### src/rtl/imu_pkg.sv
// Shared types and default timing for the IMU SPI arbiter.
package imu_pkg;

    typedef enum logic [2:0] {
        ST_IDLE,
        ST_START,
        ST_BUSY,
        ST_DRAIN,
        ST_GAP
    } arb_state_t;

    // 20 us of bus silence at 125 MHz between register transactions
    localparam logic [15:0] GAP_CYCLES_DEF     = 16'd2500;
    // 2 ms ceiling on a single granted transaction
    localparam logic [19:0] TIMEOUT_CYCLES_DEF = 20'd250000;
    localparam logic [3:0]  MAX_DEFER_DEF      = 4'd4;

    // one counter serves both GAP and timeout, so it is sized for the larger
    localparam int TMR_W = 20;

    localparam logic OWN_SAMPLER = 1'b0;
    localparam logic OWN_HOST    = 1'b1;

    typedef struct packed {
        logic [7:0] idx;
        logic [7:0] len;
        logic [7:0] start_word;
    } reg_desc_t;

endpackage

### src/rtl/imu_arb_timer.sv
// Free-running cycle counter with clear, enable and terminal-count compare.
module imu_arb_timer
    import imu_pkg::*;
(
    input  logic             c,
    input  logic             rst_n,
    input  logic             clr,
    input  logic             en,
    input  logic [TMR_W-1:0] term,
    output logic             hit
);

    logic [TMR_W-1:0] cnt;

    // count enabled cycles; clear wins so every state starts from zero
    always_ff @(posedge c) begin
        if (!rst_n || clr) begin
            cnt <= '0;
        end else if (en) begin
            cnt <= cnt + 1'b1;
        end
    end

    assign hit = en && (cnt == term);

endmodule

### src/rtl/imu_spi_arbiter.sv
// Two-requester arbiter (sampler, host) in front of one shared SPI register
// reader, with bounded host starvation, a transaction timeout and a forced
// idle gap between transactions.
module imu_spi_arbiter
    import imu_pkg::*;
#(
    parameter logic [15:0] GAP_CYCLES     = GAP_CYCLES_DEF,
    parameter logic [19:0] TIMEOUT_CYCLES = TIMEOUT_CYCLES_DEF,
    parameter logic [3:0]  MAX_DEFER      = MAX_DEFER_DEF
) (
    input  logic        c,
    input  logic        rst_n,
    // sampler
    input  logic        s_req,
    input  logic [7:0]  s_idx,
    input  logic [7:0]  s_len,
    input  logic [7:0]  s_start_word,
    output logic        s_done,
    output logic        s_err,
    output logic        s_dv,
    output logic [31:0] s_d,
    // host configuration path
    input  logic        h_req,
    input  logic [7:0]  h_idx,
    input  logic [7:0]  h_len,
    input  logic [7:0]  h_start_word,
    output logic        h_done,
    output logic        h_err,
    output logic        h_dv,
    output logic [31:0] h_d,
    // shared register reader
    output logic        rr_start,
    output logic [7:0]  rr_idx,
    output logic [7:0]  rr_len,
    output logic [7:0]  rr_start_word,
    input  logic        rr_done,
    input  logic        rr_dv,
    input  logic [31:0] rr_d,
    // status
    output logic        busy,
    output logic        owner
);

    localparam logic [TMR_W-1:0] GAP_TERM =
        (GAP_CYCLES == 16'd0) ? '0 : TMR_W'(GAP_CYCLES - 16'd1);
    localparam logic [TMR_W-1:0] TMO_TERM =
        (TIMEOUT_CYCLES == 20'd0) ? '0 : TMR_W'(TIMEOUT_CYCLES - 20'd1);

    arb_state_t       state, state_nx;
    reg_desc_t        desc_q;
    logic             owner_q;
    logic [3:0]       defer_cnt;
    logic             rr_start_q;
    logic             grant_host;
    logic             tmr_clr, tmr_en, tmr_hit;
    logic [TMR_W-1:0] tmr_term;

    // host wins alone, or when the sampler has already beaten it MAX_DEFER times
    assign grant_host = h_req && (!s_req || (defer_cnt == MAX_DEFER));

    // state register, grant latch, starvation counter and the start strobe
    always_ff @(posedge c) begin
        if (!rst_n) begin
            state      <= ST_IDLE;
            desc_q     <= '0;
            owner_q    <= OWN_SAMPLER;
            defer_cnt  <= '0;
            rr_start_q <= 1'b0;
        end else begin
            state      <= state_nx;
            // start is registered out of START, giving req-to-start of 2 cycles
            rr_start_q <= (state == ST_START);
            if (state == ST_IDLE && (s_req || h_req)) begin
                owner_q <= grant_host;
                desc_q  <= grant_host ? reg_desc_t'{h_idx, h_len, h_start_word}
                                      : reg_desc_t'{s_idx, s_len, s_start_word};
                if (grant_host) begin
                    defer_cnt <= '0;
                end else if (h_req && defer_cnt != MAX_DEFER) begin
                    defer_cnt <= defer_cnt + 1'b1;
                end
            end
        end
    end

    // next state and completion strobes; rr_done on the timeout cycle counts as success
    always_comb begin
        state_nx = state;
        s_done   = 1'b0;
        h_done   = 1'b0;
        s_err    = 1'b0;
        h_err    = 1'b0;
        case (state)
            ST_IDLE:  if (s_req || h_req) state_nx = ST_START;
            ST_START: state_nx = ST_BUSY;
            ST_BUSY: begin
                if (rr_done || tmr_hit) begin
                    s_done   = (owner_q == OWN_SAMPLER);
                    h_done   = (owner_q == OWN_HOST);
                    s_err    = (owner_q == OWN_SAMPLER) && !rr_done;
                    h_err    = (owner_q == OWN_HOST) && !rr_done;
                    state_nx = rr_done ? ST_GAP : ST_DRAIN;
                end
            end
            ST_DRAIN: if (rr_done) state_nx = ST_GAP;
            ST_GAP:   if (tmr_hit) state_nx = ST_IDLE;
            default:  state_nx = ST_IDLE;
        endcase
    end

    // the timer restarts on every state change so BUSY and GAP both begin at zero
    assign tmr_clr  = (state_nx != state);
    assign tmr_en   = (state == ST_BUSY) || (state == ST_GAP);
    assign tmr_term = (state == ST_GAP) ? GAP_TERM : TMO_TERM;

    imu_arb_timer u_timer (
        .c     (c),
        .rst_n (rst_n),
        .clr   (tmr_clr),
        .en    (tmr_en),
        .term  (tmr_term),
        .hit   (tmr_hit)
    );

    assign rr_start      = rr_start_q;
    assign rr_idx        = desc_q.idx;
    assign rr_len        = desc_q.len;
    assign rr_start_word = desc_q.start_word;

    // data fans out unconditionally; only the owner's valid is opened, and only in BUSY
    assign s_d  = rr_d;
    assign h_d  = rr_d;
    assign s_dv = rr_dv && (state == ST_BUSY) && (owner_q == OWN_SAMPLER);
    assign h_dv = rr_dv && (state == ST_BUSY) && (owner_q == OWN_HOST);

    assign busy  = (state != ST_IDLE);
    assign owner = owner_q;

endmodule

### config.mk
export PLATFORM = ihp-sg13g2
export DESIGN_NAME = imu_spi_arbiter
export DESIGN_NICKNAME = d
export VERILOG_FILES = /design/src/rtl/imu_pkg.sv /design/src/rtl/imu_arb_timer.sv /design/src/rtl/imu_spi_arbiter.sv
export SDC_FILE = /design/constraint.sdc
export NUM_CORES = 1
export LEC_CHECK = 0
export BUFFER_PORTS_ARGS = -buffer_cell sg13g2_buf_2
export CORE_UTILIZATION = 50
export CTS_BUF_LIST = sg13g2_buf_8
export CTS_CLUSTER_SIZE = 5
export DETAILED_ROUTE_END_ITERATION = 12
export PLACE_DENSITY_LB_ADDON = 0.12
export RECOVER_POWER = 100
export SYNTH_ARGS = -nofsm -noshare
export SYNTH_HDL_FRONTEND = slang
export SYNTH_HIERARCHICAL = 1
export SYNTH_SLANG_ARGS = --single-unit
### constraint.sdc
create_clock -name c -period 2.9 [get_ports c]
set_input_delay 0.29 -clock c [delete_from_list [all_inputs] [get_ports c]]
set_output_delay 0.29 -clock c [all_outputs]
set_load 0.01 [all_outputs]
* Word level (Yosys, flattened, before mapping)
Index checks and enable logic that the tools add are counted.
** Storage, ports and cells
- Bits in read-only memories :: 0
- Register bits after elaboration :: 53
- Output and inout port bits :: 97
- Memory bits (writable) :: 0
- Bits in latches :: 0
- Memories :: 0
- Logic and storage cells :: 58
- Input bits :: 86
** Operators by class
- Add/sub/neg operators :: 2
- Equality and inequality tests :: 8
- Div/mod/pow operators :: 0
- $mul :: 0
- Reduce and logical (&&, ||, !) cells :: 21
- Muxes and demuxes :: 18
- Bitwise logic cells :: 1
- $lt $le $gt $ge :: 0
- Shift operators :: 0
** Operators with widths (number)
- 24-bit 2-to-1 mux :: 1
- 20-bit by 1-bit adder with 20-bit output, second input constant :: 1
- 20-bit by 18-bit equality test with 1-bit output :: 1
- 18-bit 2-to-1 mux :: 1
- 3-bit 2-to-1 mux :: 5
- 3-bit one-hot mux with 5 select lines :: 1
- 1-bit logical AND :: 9
- 1-bit 2-to-1 mux :: 8
- 4-bit 2-to-1 mux :: 2
- 3-bit by 2-bit equality test with 1-bit output, second input constant :: 2
- 1-bit logical OR :: 5
- 4-bit by 1-bit adder with 4-bit output, second input constant :: 1
- 4-bit by 3-bit equality test with 1-bit output, second input constant :: 1
- 4-bit by 3-bit inequality test with 1-bit output, second input constant :: 1
- 3-bit by 1-bit equality test with 1-bit output, second input constant :: 1
- 3-bit equality test, second input constant :: 1
- 1-bit zero test :: 3
- 3-bit zero test :: 1
- 3-bit inequality test :: 1
- 3-bit nonzero test :: 1
- 2-bit AND reduction :: 1
- 2-bit nonzero test :: 1
- 1-bit NOT :: 1

* Longest topological paths before layout
Gate-level depths: netlist of run 1.
- Depth after elaboration :: 9
- Depth in mapped cells :: 16
- Mapped depth without buffers :: 14

* Cells and area by module
Netlist of run 1, hierarchy kept.
** By module, submodules not included
- imu_spi_arbiter :: area an instance 4105.9 sq um, cells each 306, times used 1, sequential area each 1616.6 sq um
- imu_arb_timer :: area an instance 2260.7 sq um, cells each 132, times used 1, sequential area each 979.8 sq um

* Worst setup path before layout of run 1
Ideal clock, no wire load.
- Path type :: register -> register
- Start point :: register state[0]
- End point :: register u_timer.cnt[0]
- Cell stages (with the launch flop) :: 17
- Setup slack :: 584 ps
- Setup time :: 124 ps
- Path buffers :: 3
- Period minus slack after synthesis :: 2316 ps
- Data required time :: 2776 ps
- Arrival time :: 2193 ps
- Cell sequence :: dfrbpq_1 > buf_8 > nor2_1 > nand2_1 > inv_1 > xor2_1 > nor4_1 > nand4_1 > nor4_1 > o21ai_1 > nand2b_1 > a21oi_1 > o21ai_1 > nand2b_1 > buf_1 > buf_1 > nor2_1
** On the way
- Cells in the longest elaborated chain, start to end :: 9
- Elaborated cells on any way between the ends :: 17
- Classes of those cells :: 6 x eq/ne; 6 x mux; 5 x reduce/logical
** Ends and longest elaborated chain
- from (decl) :: line imu_spi_arbiter.sv:49 : arb_state_t state, state_nx;
- from (signal assigned) :: line imu_spi_arbiter.sv:70 : state <= state_nx;
- 3-bit equality test * :: line imu_spi_arbiter.sv:114 : assign tmr_term = (state == ST_GAP) ? GAP_TERM : TMO_TERM;
- 18-bit 2-to-1 mux * :: line imu_spi_arbiter.sv:114
- named net tmr_term[12] :: line imu_spi_arbiter.sv:56 : logic [TMR_W-1:0] tmr_term;
- 20-bit by 18-bit equality test with 1-bit output * :: line imu_arb_timer.sv:24 : assign hit = en && (cnt == term);
- 1-bit logical AND * :: line imu_arb_timer.sv:24
- named net tmr_hit :: line imu_spi_arbiter.sv:55 : logic tmr_clr, tmr_en, tmr_hit;
- 1-bit logical OR :: line imu_spi_arbiter.sv:97 : if (rr_done || tmr_hit) begin
- 3-bit 2-to-1 mux :: line imu_spi_arbiter.sv:97
- 3-bit one-hot mux with 5 select lines * :: line imu_spi_arbiter.sv:93 : case (state)
- 3-bit inequality test * :: line imu_spi_arbiter.sv:112 : assign tmr_clr = (state_nx != state);
- named net tmr_clr :: line imu_spi_arbiter.sv:55
- 1-bit logical OR * :: line imu_arb_timer.sv:17 : if (!rst_n || clr) begin
- to (signal assigned) :: line imu_arb_timer.sv:20 : cnt <= cnt + 1'b1;
- to (decl) :: line imu_arb_timer.sv:13 : logic [TMR_W-1:0] cnt;
Mark *: on every way through the listed nets, which the timed path passes. The rest lies on a longest branch.
A chain may end at the register's enable or synchronous reset.

* Final worst setup path of run 1
- Start point :: register state[0]
- End point :: register u_timer.cnt[15]
The elaborated chain is that of the path after synthesis.

==> metrics.md, run 1 <==
| Metric | Value |
|---|---|
| Status | completed |
| Minimum clock period | 2.494 ns |
| Vias per cell | 5.570 |
| Initial antenna violation count | 0 |
| Hold path cells | 3 |
| Post-Syn Area | 0.006367 mm2 |
| Tapcell Cnt | 0 |
| Drt first pass iters | 6 |
| Count of standard-cell rows | 29 |
| Clock root buffer | buf_8 |
| Post-synthesis cell type count | 38 |
| Ys flop type | dfrbpq_1 |
| Area Overhead vs Synth | 11.68% |
| Port bufs | 86 |
| Leading area contributor after synthesis | dfrbpq_1 |
| Largest net degree at the start of global routing | 9 |
| Max-fanout violation count | 0 |
| CP startpoint | state[0] |
| Synth top area share | 0.4078 |
| Final Max Tran Viols | 0 |
| Nature of the critical path startpoint | flop |
| Ys Warns | 4 |
| Hold path start | s_start_word[6] |
| Syn Area/Cell | 14.54 um2 |
| Total of max-cap violations | 0 |
| Reg2reg end | u_timer/cnt[15] |
| Initial core utilization | 0.5171 |
| Worst setup EP type | flop |
| Fmax | 400.9 MHz |
| # diodes | 0 |
| Post-detail-place hpwl | 9753 um |
| TritonCTS clock tree | done |
| Grt ovf | 0 |
| Sum Neg Setup Slack | 0 ns |
| Final wirelength | 12250 um |
| Top-count cell post-synth | buf_1 |
| Iter 0 DRT Violations | 233 |
| Per-cell routed wire length | 22.72 um |
| Final cycle utilization of the critical path | 0.8600 |
| Slew at the pin closest to its max-slew limit | 0.5241 ns |
| # Post-CTS Setup Buffers | 0 |
| Die Y | 147.8 um |
| Ranking of synthesized cells by area | dfrbpq_1 (41%), o21ai_1 (8.4%), a21oi_1 (8.3%) |
| CTS buffer count | 9 |
| Worst slew margin | 0.7910 |
| Reg2Reg Depth | 15 |
| Power density over cell area | 248.3 mW/mm2 |
| Hold Vio Cnt, Final | 0 |
| Cts repair resizes | 0 |
| I/O pin cnt | 183 |
| Number of global-route vias before repair | 3230 |
| Worst reg2reg path startpoint | state[0] |
| #FFs+latches synth | 53 |
| Clock skew | 0.002933 ns |
| Worst hold path class | input port to flop |
| Worst-path clk slew | 0.03 ns |
| Finished Core Util | 0.5775 |
| H-tree depth | 3 |
| Final nets | 624 |
| Ratio of cells with drive above 1 in the final layout | 0.1224 |
| Register area share after synthesis | 0.4078 |
| Hold endpoint | rr_start_word[6] |
| Top cells by count, synth | buf_1 (68), o21ai_1 (59), a21oi_1 (58) |
| Die area | 0.02186 mm2 |
| First-pass GRT wire length | 19530 um |
| Fillers | 719 |
| Longest Clk Path Bufs | 2 |
| Routed vias | 3002 |
| Die width | 147.8 um |
| Worst Path Max Fanout | 8 |
| Synth Instances | 438 |
| Post-route ant nets | 0 |
| Leakage | 0.3524 uW |
| CTS Sinks | 53 |
| GP Congestion | 0.5516 |
| Hold_buf cts | 0 |
| CP Class | flop to flop |
| Worst R2R Setup Slack | 0.41 ns |
| Worst EP arrival | 2.55 ns |
| VDD IR max | 2.733 mV |
| RSZ-0062 raised after global routing | no |
| Clk Latency, worst-skew pair | 0.17 ns |
| Worst path required time | 2.96 ns |
| Overall global routing resource usage | 0.07705 |
| Final Setup Violations | 0 |
| DRC Markers | 0 |
| Core Area | 0.01231 mm2 |
==> worst max-delay path, stage by stage, from the launching register on <==
cell      delay (ns)
dfrbpq_1        0.17
nor2_1          0.09
nand2_1         0.17
inv_1           0.15
xor2_1          0.09
nor4_1          0.16
nand4_1         0.14
nor4_1          0.46
o21ai_1         0.15
nand2b_1        0.07
a21oi_1         0.06
o21ai_1         0.12
nand2b_1        0.17
buf_1           0.20
nor2_1          0.07
mux2_1          0.11
==> per-stage QoR <==
stage	area (um2)	hold WS [ns]	setup slack (ns)	cells	power (uW)
after floorplan	6802	0.2875	0.5837	498	1319
after global placement	6956	0.3101	0.6048	527	1380
after detailed placement	6956	0.3211	0.4345	527	1383
after CTS	7185	0.2806	0.4256	539	1797
after global routing	7111	0.2875	0.1206	539	1849
final	7111	0.2920	0.4059	539	1765
==> placed cells by master, fill, tap and decap left out, types with 2 or more instances in the layout <==
cell,Yosys,routed
a21oi_1,58,58
or2_1,2,2
xor2_1,18,18
buf_1,68,64
mux2_1,3,3
nor4_1,6,6
nand4_1,11,11
inv_1,9,12
dfrbpq_1,53,53
tiehi,2,56
nand3b_1,3,3
nand2b_1,7,7
o21ai_1,59,59
nor2_1,25,25
nand3_1,10,10
tielo,1,7
and2_1,34,34
nor2b_1,3,4
buf_8,8,9
buf_2,1,53
and4_1,2,2
or4_1,2,2
or3_1,3,3
nor3_1,6,7
xnor2_1,15,15
nand2_1,7,8
a22oi_1,2,2
==> layer usage <==
metal   wire length [um]  global-route usage  vias to the layer above
Metal1                 -                   -                     1606
Metal2              6364              0.1822                     1340
Metal3              5675              0.1291                       56
Metal4               207            0.002960                        0
Metal5                 0                   0                        -
==> kinds of logic after synthesis <==
kind of cell	share of synthesized area
flip-flops	0.4078
other	0.003420
AND/OR/NAND/NOR	0.1892
multiplexers	0.008550
AO/OA/AOI/OAI	0.1744
buffers and inverters	0.1414
XOR/XNOR	0.07524
==> power breakdown <==
group / internal, uW / switching, uW
Combinational: 100 / 163
Sequential: 1070 / 23.6
Clock: 232 / 175
Total: 1400 / 362
==> layout make-up <==
type | instances | area [um2] | area share
multi-input combinational | 285 | 2834 | 0.3986
sequential | 53 | 2596 | 0.3651
timing repair buffer | 117 | 945.3 | 0.1329
tie | 63 | 457.2 | 0.06430
clock buffer | 9 | 212.3 | 0.02985
inverter | 9 | 48.99 | 0.006890
clock inverter | 3 | 16.33 | 0.002297
==> state kept, by name, summed over array words and instances (netlist names) <==
signal	count
owner	1
rr_idx	8
defer_cnt	4
state	3
u_timer/cnt	20
rr_start	1
rr_start_word	8
rr_len	8
==> worst max-delay path by stage <==
stage / slack (ns) / end / cells after the start
floorplan: 0.58 / u_timer/cnt[0] / 16
global placement: 0.60 / u_timer/cnt[18] / 15
detailed placement: 0.43 / u_timer/cnt[15] / 15
CTS: 0.43 / u_timer/cnt[15] / 15
global route: 0.12 / u_timer/cnt[18] / 15
finish: 0.41 / u_timer/cnt[15] / 15
Note: power is estimated with default switching activity, not from simulation.
==> run 2, diff against run 1 <==
--- a/config.mk
+++ b/config.mk
@@ -6,12 +6,13 @@
 export NUM_CORES = 1
 export LEC_CHECK = 0
 export BUFFER_PORTS_ARGS = -buffer_cell sg13g2_buf_2
+export CAP_MARGIN = 0
 export CORE_UTILIZATION = 50
 export CTS_BUF_LIST = sg13g2_buf_8
 export CTS_CLUSTER_SIZE = 5
 export DETAILED_ROUTE_END_ITERATION = 12
 export PLACE_DENSITY_LB_ADDON = 0.12
-export RECOVER_POWER = 100
+export RECOVER_POWER = 50
 export SYNTH_ARGS = -nofsm -noshare
 export SYNTH_HDL_FRONTEND = slang
 export SYNTH_HIERARCHICAL = 1
==> metrics.md, run 2 (synthesized netlist as in run 1, its figures left out) <==
| Metric | Value |
|---|---|
| Crit path cell chain | nor2_1, nand2_1, inv_1, xor2_1, nor4_1, nand4_1, nor4_1, o21ai_1, nand2b_1, a21oi_1, o21ai_1, nand2b_1, buf_1, nor2_1, mux2_1 |
| Final Max Tran Viols | 0 |
| Worst setup EP type | flop |
| Reg2Reg Depth | 15 |
| Die area | 0.02186 mm2 |
| Post-route worst setup slack | 0.4045 ns |
| Die width | 147.8 um |
| Worst-path clk slew | 0.03 ns |
| Initial antenna violation count | 0 |
| Clock skew | 0.002872 ns |
| # diodes | 0 |
| Post-detail-place hpwl | 9753 um |
| Largest net degree at the start of global routing | 9 |
| Worst Path Max Fanout | 8 |
| Die Y | 147.8 um |
| Worst path slowest cell | nor4_1 |
| RSZ-0062 raised after global routing | no |
| Fillers | 706 |
| Sum Neg Setup Slack | 0 ns |
| Slowest cell delay on critical path | 0.46 ns |
| # Post-CTS Setup Buffers | 0 |
| Longest Clk Path Bufs | 2 |
| Final nets | 624 |
| Ratio of cells with drive above 1 in the final layout | 0.1725 |
| Wl on Metal2 | 6401 um |
| Per-cell routed wire length | 22.77 um |
| Core Area | 0.01231 mm2 |
| Final Setup Violations | 0 |
| CTS Sinks | 53 |
| VDD IR max | 2.477 mV |
| Port bufs | 86 |
| I/O pin cnt | 183 |
| H-tree depth | 3 |
| TritonCTS clock tree | done |
| Worst reg2reg path startpoint | state[0] |
| Count of standard-cell rows | 29 |
| Clk Latency, worst-skew pair | 0.17 ns |
| Final wirelength | 12270 um |
| Post-route ant nets | 0 |
| Grt ovf | 0 |
| Worst slew margin | 0.7903 |
| DP Cell Count | 527 |
| Power density over cell area | 248.0 mW/mm2 |
| Cell family with most CP delay | simple AND/OR/NAND/NOR gates |
| DRC Markers | 0 |
| Total power draw | 1778 uW |
| Slew at the pin closest to its max-slew limit | 0.5257 ns |
| Max-fanout violation count | 0 |
| Total of max-cap violations | 0 |
| Cts repair resizes | 0 |
| Tapcell Cnt | 0 |
| Layout Cells excl Fill | 539 |
| Status | completed |
| First-pass GRT wire length | 19530 um |
| Worst R2R Setup Slack | 0.40 ns |
| Worst hold path class | input port to flop |
| Reg2reg end | u_timer/cnt[15] |
| Clock root buffer | buf_8 |
| CP Class | flop to flop |
| Hold path start | s_len[0] |
| Initial core utilization | 0.5171 |
| Fmax | 400.7 MHz |
| Area Overhead vs Synth | 12.60% |
| Worst EP arrival | 2.55 ns |
| Drt first pass iters | 6 |
| Hold_buf cts | 0 |
| Hold Vio Cnt, Final | 0 |
| Worst path required time | 2.96 ns |
| Hold endpoint | rr_len[0] |
| Commonest non-fill, non-tap cell in the layout | buf_2 |
| Vias per cell | 5.581 |
| Leakage | 0.3527 uW |
| Iter 0 DRT Violations | 254 |
| GP Congestion | 0.5516 |
| Final cycle utilization of the critical path | 0.8605 |
| Number of global-route vias before repair | 3230 |
| Overall global routing resource usage | 0.07705 |
| Most frequent cells in the layout | buf_2 (77), o21ai_1 (59), a21oi_1 (58) |
| Metal3 routed WL | 5653 um |
| Metal4 wire length | 216 um |
| Top reg by flops | u_timer/cnt |
| Worst slack, placed | 0.4345 ns |
| Nature of the critical path startpoint | flop |
| Routed vias | 3008 |
| Largest register FFs | 20 |
| CTS buffer count | 9 |
| Minimum clock period | 2.496 ns |
| Hold path cells | 3 |
| Buf+Inv Stages, Crit Path | 2 |
==> run 2: changes by cell type in the layout (fill, tap and decap cells not counted) <==
cell	delta
buf_2	+24
nor2b_1	-1
nor2b_2	+1
nand2_2	+1
nand2_1	-1
nor3_2	+1
buf_1	-24
nor3_1	-1
==> run 2: area by class of cell <==
class / instances / area, um2 / share of cell area
clock buffers: 9 / 212.3 / 0.02961
clock inverters: 3 / 16.33 / 0.002278
inverters: 9 / 48.99 / 0.006834
multi-input cells: 285 / 2849 / 0.3974
flip-flops and latches: 53 / 2596 / 0.3622
tie cells: 63 / 457.2 / 0.06378
repair buffers: 117 / 988.8 / 0.1379
==> run 2: stage by stage <==
step | util | hold WS [ns] | instance area (um2)
finish | 0.5822 | 0.2914 | 7169
global route | 0.5822 | 0.2875 | 7169
CTS | 0.5836 | 0.2806 | 7185
detailed placement | 0.5650 | 0.3211 | 6956
global placement | 0.5650 | 0.3101 | 6956
floorplan | - | 0.2875 | 6802
==> run 2: layer usage <==
layer,vias up,GRT usage,part of all wire
Metal3,60,0.1291,0.46
Metal4,0,0.002960,0.018
Metal2,1342,0.1822,0.52
Metal1,1606,-,-
Metal5,-,0,0
==> run 2: where the power goes <==
part / internal, uW / total [uW] / switching (uW)
registers: 1070 / 1100 / 24.4
logic: 110 / 275 / 164
clock network: 232 / 407 / 176
==> run 2: worst max-delay path by stage <==
| stage | end | slack, ns | start | cells past startpoint |
|---|---|---|---|---|
| floorplan | u_timer/cnt[0] | 0.58 | state[0] | 16 |
| global placement | u_timer/cnt[18] | 0.60 | state[0] | 15 |
| detailed placement | u_timer/cnt[15] | 0.43 | state[0] | 15 |
| CTS | u_timer/cnt[15] | 0.43 | state[0] | 15 |
| global route | u_timer/cnt[18] | 0.12 | state[0] | 15 |
| finish | u_timer/cnt[15] | 0.40 | state[0] | 15 |
==> run 2: worst reg2reg max path, stage delays in order (launching register included) <==
cell and delay [ns]:
dfrbpq_1 0.17, nor2_1 0.09, nand2_1 0.17, inv_1 0.15
xor2_1 0.09, nor4_1 0.16, nand4_1 0.14, nor4_1 0.46
o21ai_1 0.15, nand2b_1 0.07, a21oi_1 0.06, o21ai_1 0.12
nand2b_1 0.17, buf_1 0.20, nor2_1 0.07, mux2_1 0.11
==> run 3, diff against run 2 <==
--- a/config.mk
+++ b/config.mk
@@ -7,7 +7,7 @@
 export LEC_CHECK = 0
 export BUFFER_PORTS_ARGS = -buffer_cell sg13g2_buf_2
 export CAP_MARGIN = 0
-export CORE_UTILIZATION = 50
+export CORE_UTILIZATION = 49
 export CTS_BUF_LIST = sg13g2_buf_8
 export CTS_CLUSTER_SIZE = 5
 export DETAILED_ROUTE_END_ITERATION = 12
@@ -15,5 +15,4 @@
 export RECOVER_POWER = 50
 export SYNTH_ARGS = -nofsm -noshare
 export SYNTH_HDL_FRONTEND = slang
-export SYNTH_HIERARCHICAL = 1
 export SYNTH_SLANG_ARGS = --single-unit
==> metrics.md, run 3 <==
| Metric | Value |
|---|---|
| Grt ovf | 0 |
| Slew at the pin closest to its max-slew limit | 0.5073 ns |
| Area Overhead vs Synth | 16.29% |
| Status | completed |
| Port bufs | 86 |
| Longest Clk Path Bufs | 2 |
| Ys Warns | 1 |
| Pint | 1520 uW |
| Drt first pass iters | 4 |
| Uppermost layer routed | Metal4 |
| Worst slew margin | 0.7977 |
| CP Class | flop to flop |
| Total power draw | 1971 uW |
| DRC Markers | 0 |
| Number of global-route vias before repair | 2836 |
| H-tree depth | 3 |
| VDD IR max | 2.187 mV |
| Switching Share | 0.2288 |
| Most frequent cells in the layout | a21oi_1 (80), buf_2 (75), dfrbpq_1 (53), tiehi (53), buf_1 (39) |
| TritonCTS clock tree | done |
| #FFs+latches synth | 53 |
| Synth Instances | 412 |
| First-pass GRT wire length | 17320 um |
| Flop pwr share | 0.603 |
| Leakage | 0.3199 uW |
| Worst EP arrival | 1.88 ns |
| Final Max Tran Viols | 0 |
| Final Setup Violations | 0 |
| Ranking of synthesized cells by area | dfrbpq_1 (45%), a21oi_1 (13%), buf_1 (10%) |
| Die Y | 143.3 um |
| Clock root buffer | buf_8 |
| Post-detail-place hpwl | 9229 um |
| Die area | 0.02054 mm2 |
| Iter 0 DRT Violations | 209 |
| Hold Vio Cnt, Final | 0 |
| Routed vias | 2837 |
| Clock skew | 0.001988 ns |
| Clk Latency, worst-skew pair | 0.17 ns |
| Post-DP Area | 0.006476 mm2 |
| Final wirelength | 11210 um |
| Combinational Power Share | 0.191 |
| Sum Neg Setup Slack | 0 ns |
| CTS Sinks | 53 |
| Total of max-cap violations | 0 |
| GP Congestion | 0.5986 |
| Ratio of cells with drive above 1 in the final layout | 0.1723 |
| Overall global routing resource usage | 0.07536 |
| Max-fanout violation count | 0 |
| Hold_buf cts | 0 |
| Post-route cell area | 0.006684 mm2 |
| Fmax | 546.3 MHz |
| Nature of the critical path startpoint | flop |
| Top reg by flops | u_timer.cnt |
| Final cycle utilization of the critical path | 0.6312 |
| Tapcell Cnt | 0 |
| Metal3 routed WL | 5089 um |
| Syn Area/Cell | 13.95 um2 |
| Die width | 143.3 um |
| Wl on Metal2 | 5718 um |
| Count of standard-cell rows | 28 |
| Post-route ant nets | 0 |
| Minimum clock period | 1.831 ns |
| Worst setup EP type | flop |
| # Post-CTS Setup Buffers | 0 |
| Initial core utilization | 0.5029 |
| CTS buffer count | 9 |
| Core Area | 0.01143 mm2 |
| Largest net degree at the start of global routing | 9 |
| Leading area contributor after synthesis | dfrbpq_1 |
| Per-cell routed wire length | 22.19 um |
| Power density over cell area | 294.8 mW/mm2 |
| Commonest non-fill, non-tap cell in the layout | a21oi_1 |
| Worst-path clk slew | 0.03 ns |
| Metal4 wire length | 399 um |
| Top cells by count, synth | a21oi_1 (80), buf_1 (79), dfrbpq_1 (53) |
| RSZ-0062 raised after global routing | no |
| Ys flop type | dfrbpq_1 |
| Sw Pwr | 451.0 uW |
| Post-synthesis cell type count | 29 |
| Top-count cell post-synth | a21oi_1 |
| Post-Syn Area | 0.005748 mm2 |
| Vias per cell | 5.618 |
| Initial antenna violation count | 0 |
| Worst path required time | 2.95 ns |
| Final nets | 590 |
| Largest register FFs | 20 |
| Register area share after synthesis | 0.4517 |
| I/O pin cnt | 183 |
| Fillers | 664 |
| Worst hold path class | flop to flop |
| Worst Path Max Fanout | 8 |
| # diodes | 0 |
| Clock power frac | 0.206 |
| Synth top area share | 0.4517 |
| Cts repair resizes | 0 |
[run 3: critical path, stage by stage (launching register included)]
cell and delay [ns]:
dfrbpq_1 0.23, and4_1 0.20, and3_1 0.17, nand3b_1 0.13, a221oi_1 0.47, buf_1 0.25, buf_1 0.18, nor3_1 0.07
[run 3: routing by layer]
metal	vias up	track usage
Metal1	1501	-
Metal5	-	0
Metal3	80	0.1254
Metal4	0	0.0002271
Metal2	1256	0.1819
[run 3: cell type report]
type	instances	area, um2	share of cell area
flip-flops and latches	53	2596	0.3884
multi-input cells	239	2326	0.3480
repair buffers	114	963.4	0.1441
tie cells	53	384.7	0.05755
clock buffers	9	212.3	0.03176
inverters	34	185.1	0.02769
clock inverters	3	16.33	0.002443
[run 3: power groups by stage]
stage,clock network (uW),logic (uW),registers (uW)
5_1_grt,441,426,1200
3_3_place_gp,0,380,1200
3_5_place_dp,0,386,1200
2_1_floorplan,0,228,1210
4_1_cts,415,387,1190
6_report,405,377,1190
[run 3: cells by family after synthesis]
| family | synth area share |
|---|---|
| buffers and inverters | 0.1424 |
| AOI/OAI and AO/OA | 0.1818 |
| and+or+nand+nor | 0.1698 |
| DFF | 0.4517 |
| xor gates and xnor gates | 0.05303 |
| other | 0.001263 |
[run 3: final timing paths]
check	from	to	slack, ns	cells after the start
hold / removal	defer_cnt[3]	defer_cnt[3]	0.31	2
hold reg to reg	defer_cnt[3]	defer_cnt[3]	0.31	2
setup reg to reg	u_timer.cnt[3]	u_timer.cnt[18]	1.07	7
setup / recovery	u_timer.cnt[3]	u_timer.cnt[18]	1.07	7
[run 3: stage by stage]
stage / hold WS, ns / instances / utilization / setup slack, ns
3_5_place_dp: 0.3059 / 493 / 0.5665 / 1.090
5_1_grt: 0.3153 / 505 / 0.5848 / 0.9668
2_1_floorplan: 0.2816 / 464 / - / 1.676
3_3_place_gp: 0.3035 / 493 / 0.5665 / 1.192
4_1_cts: 0.3151 / 505 / 0.5865 / 1.089
6_report: 0.3122 / 505 / 0.5848 / 1.069
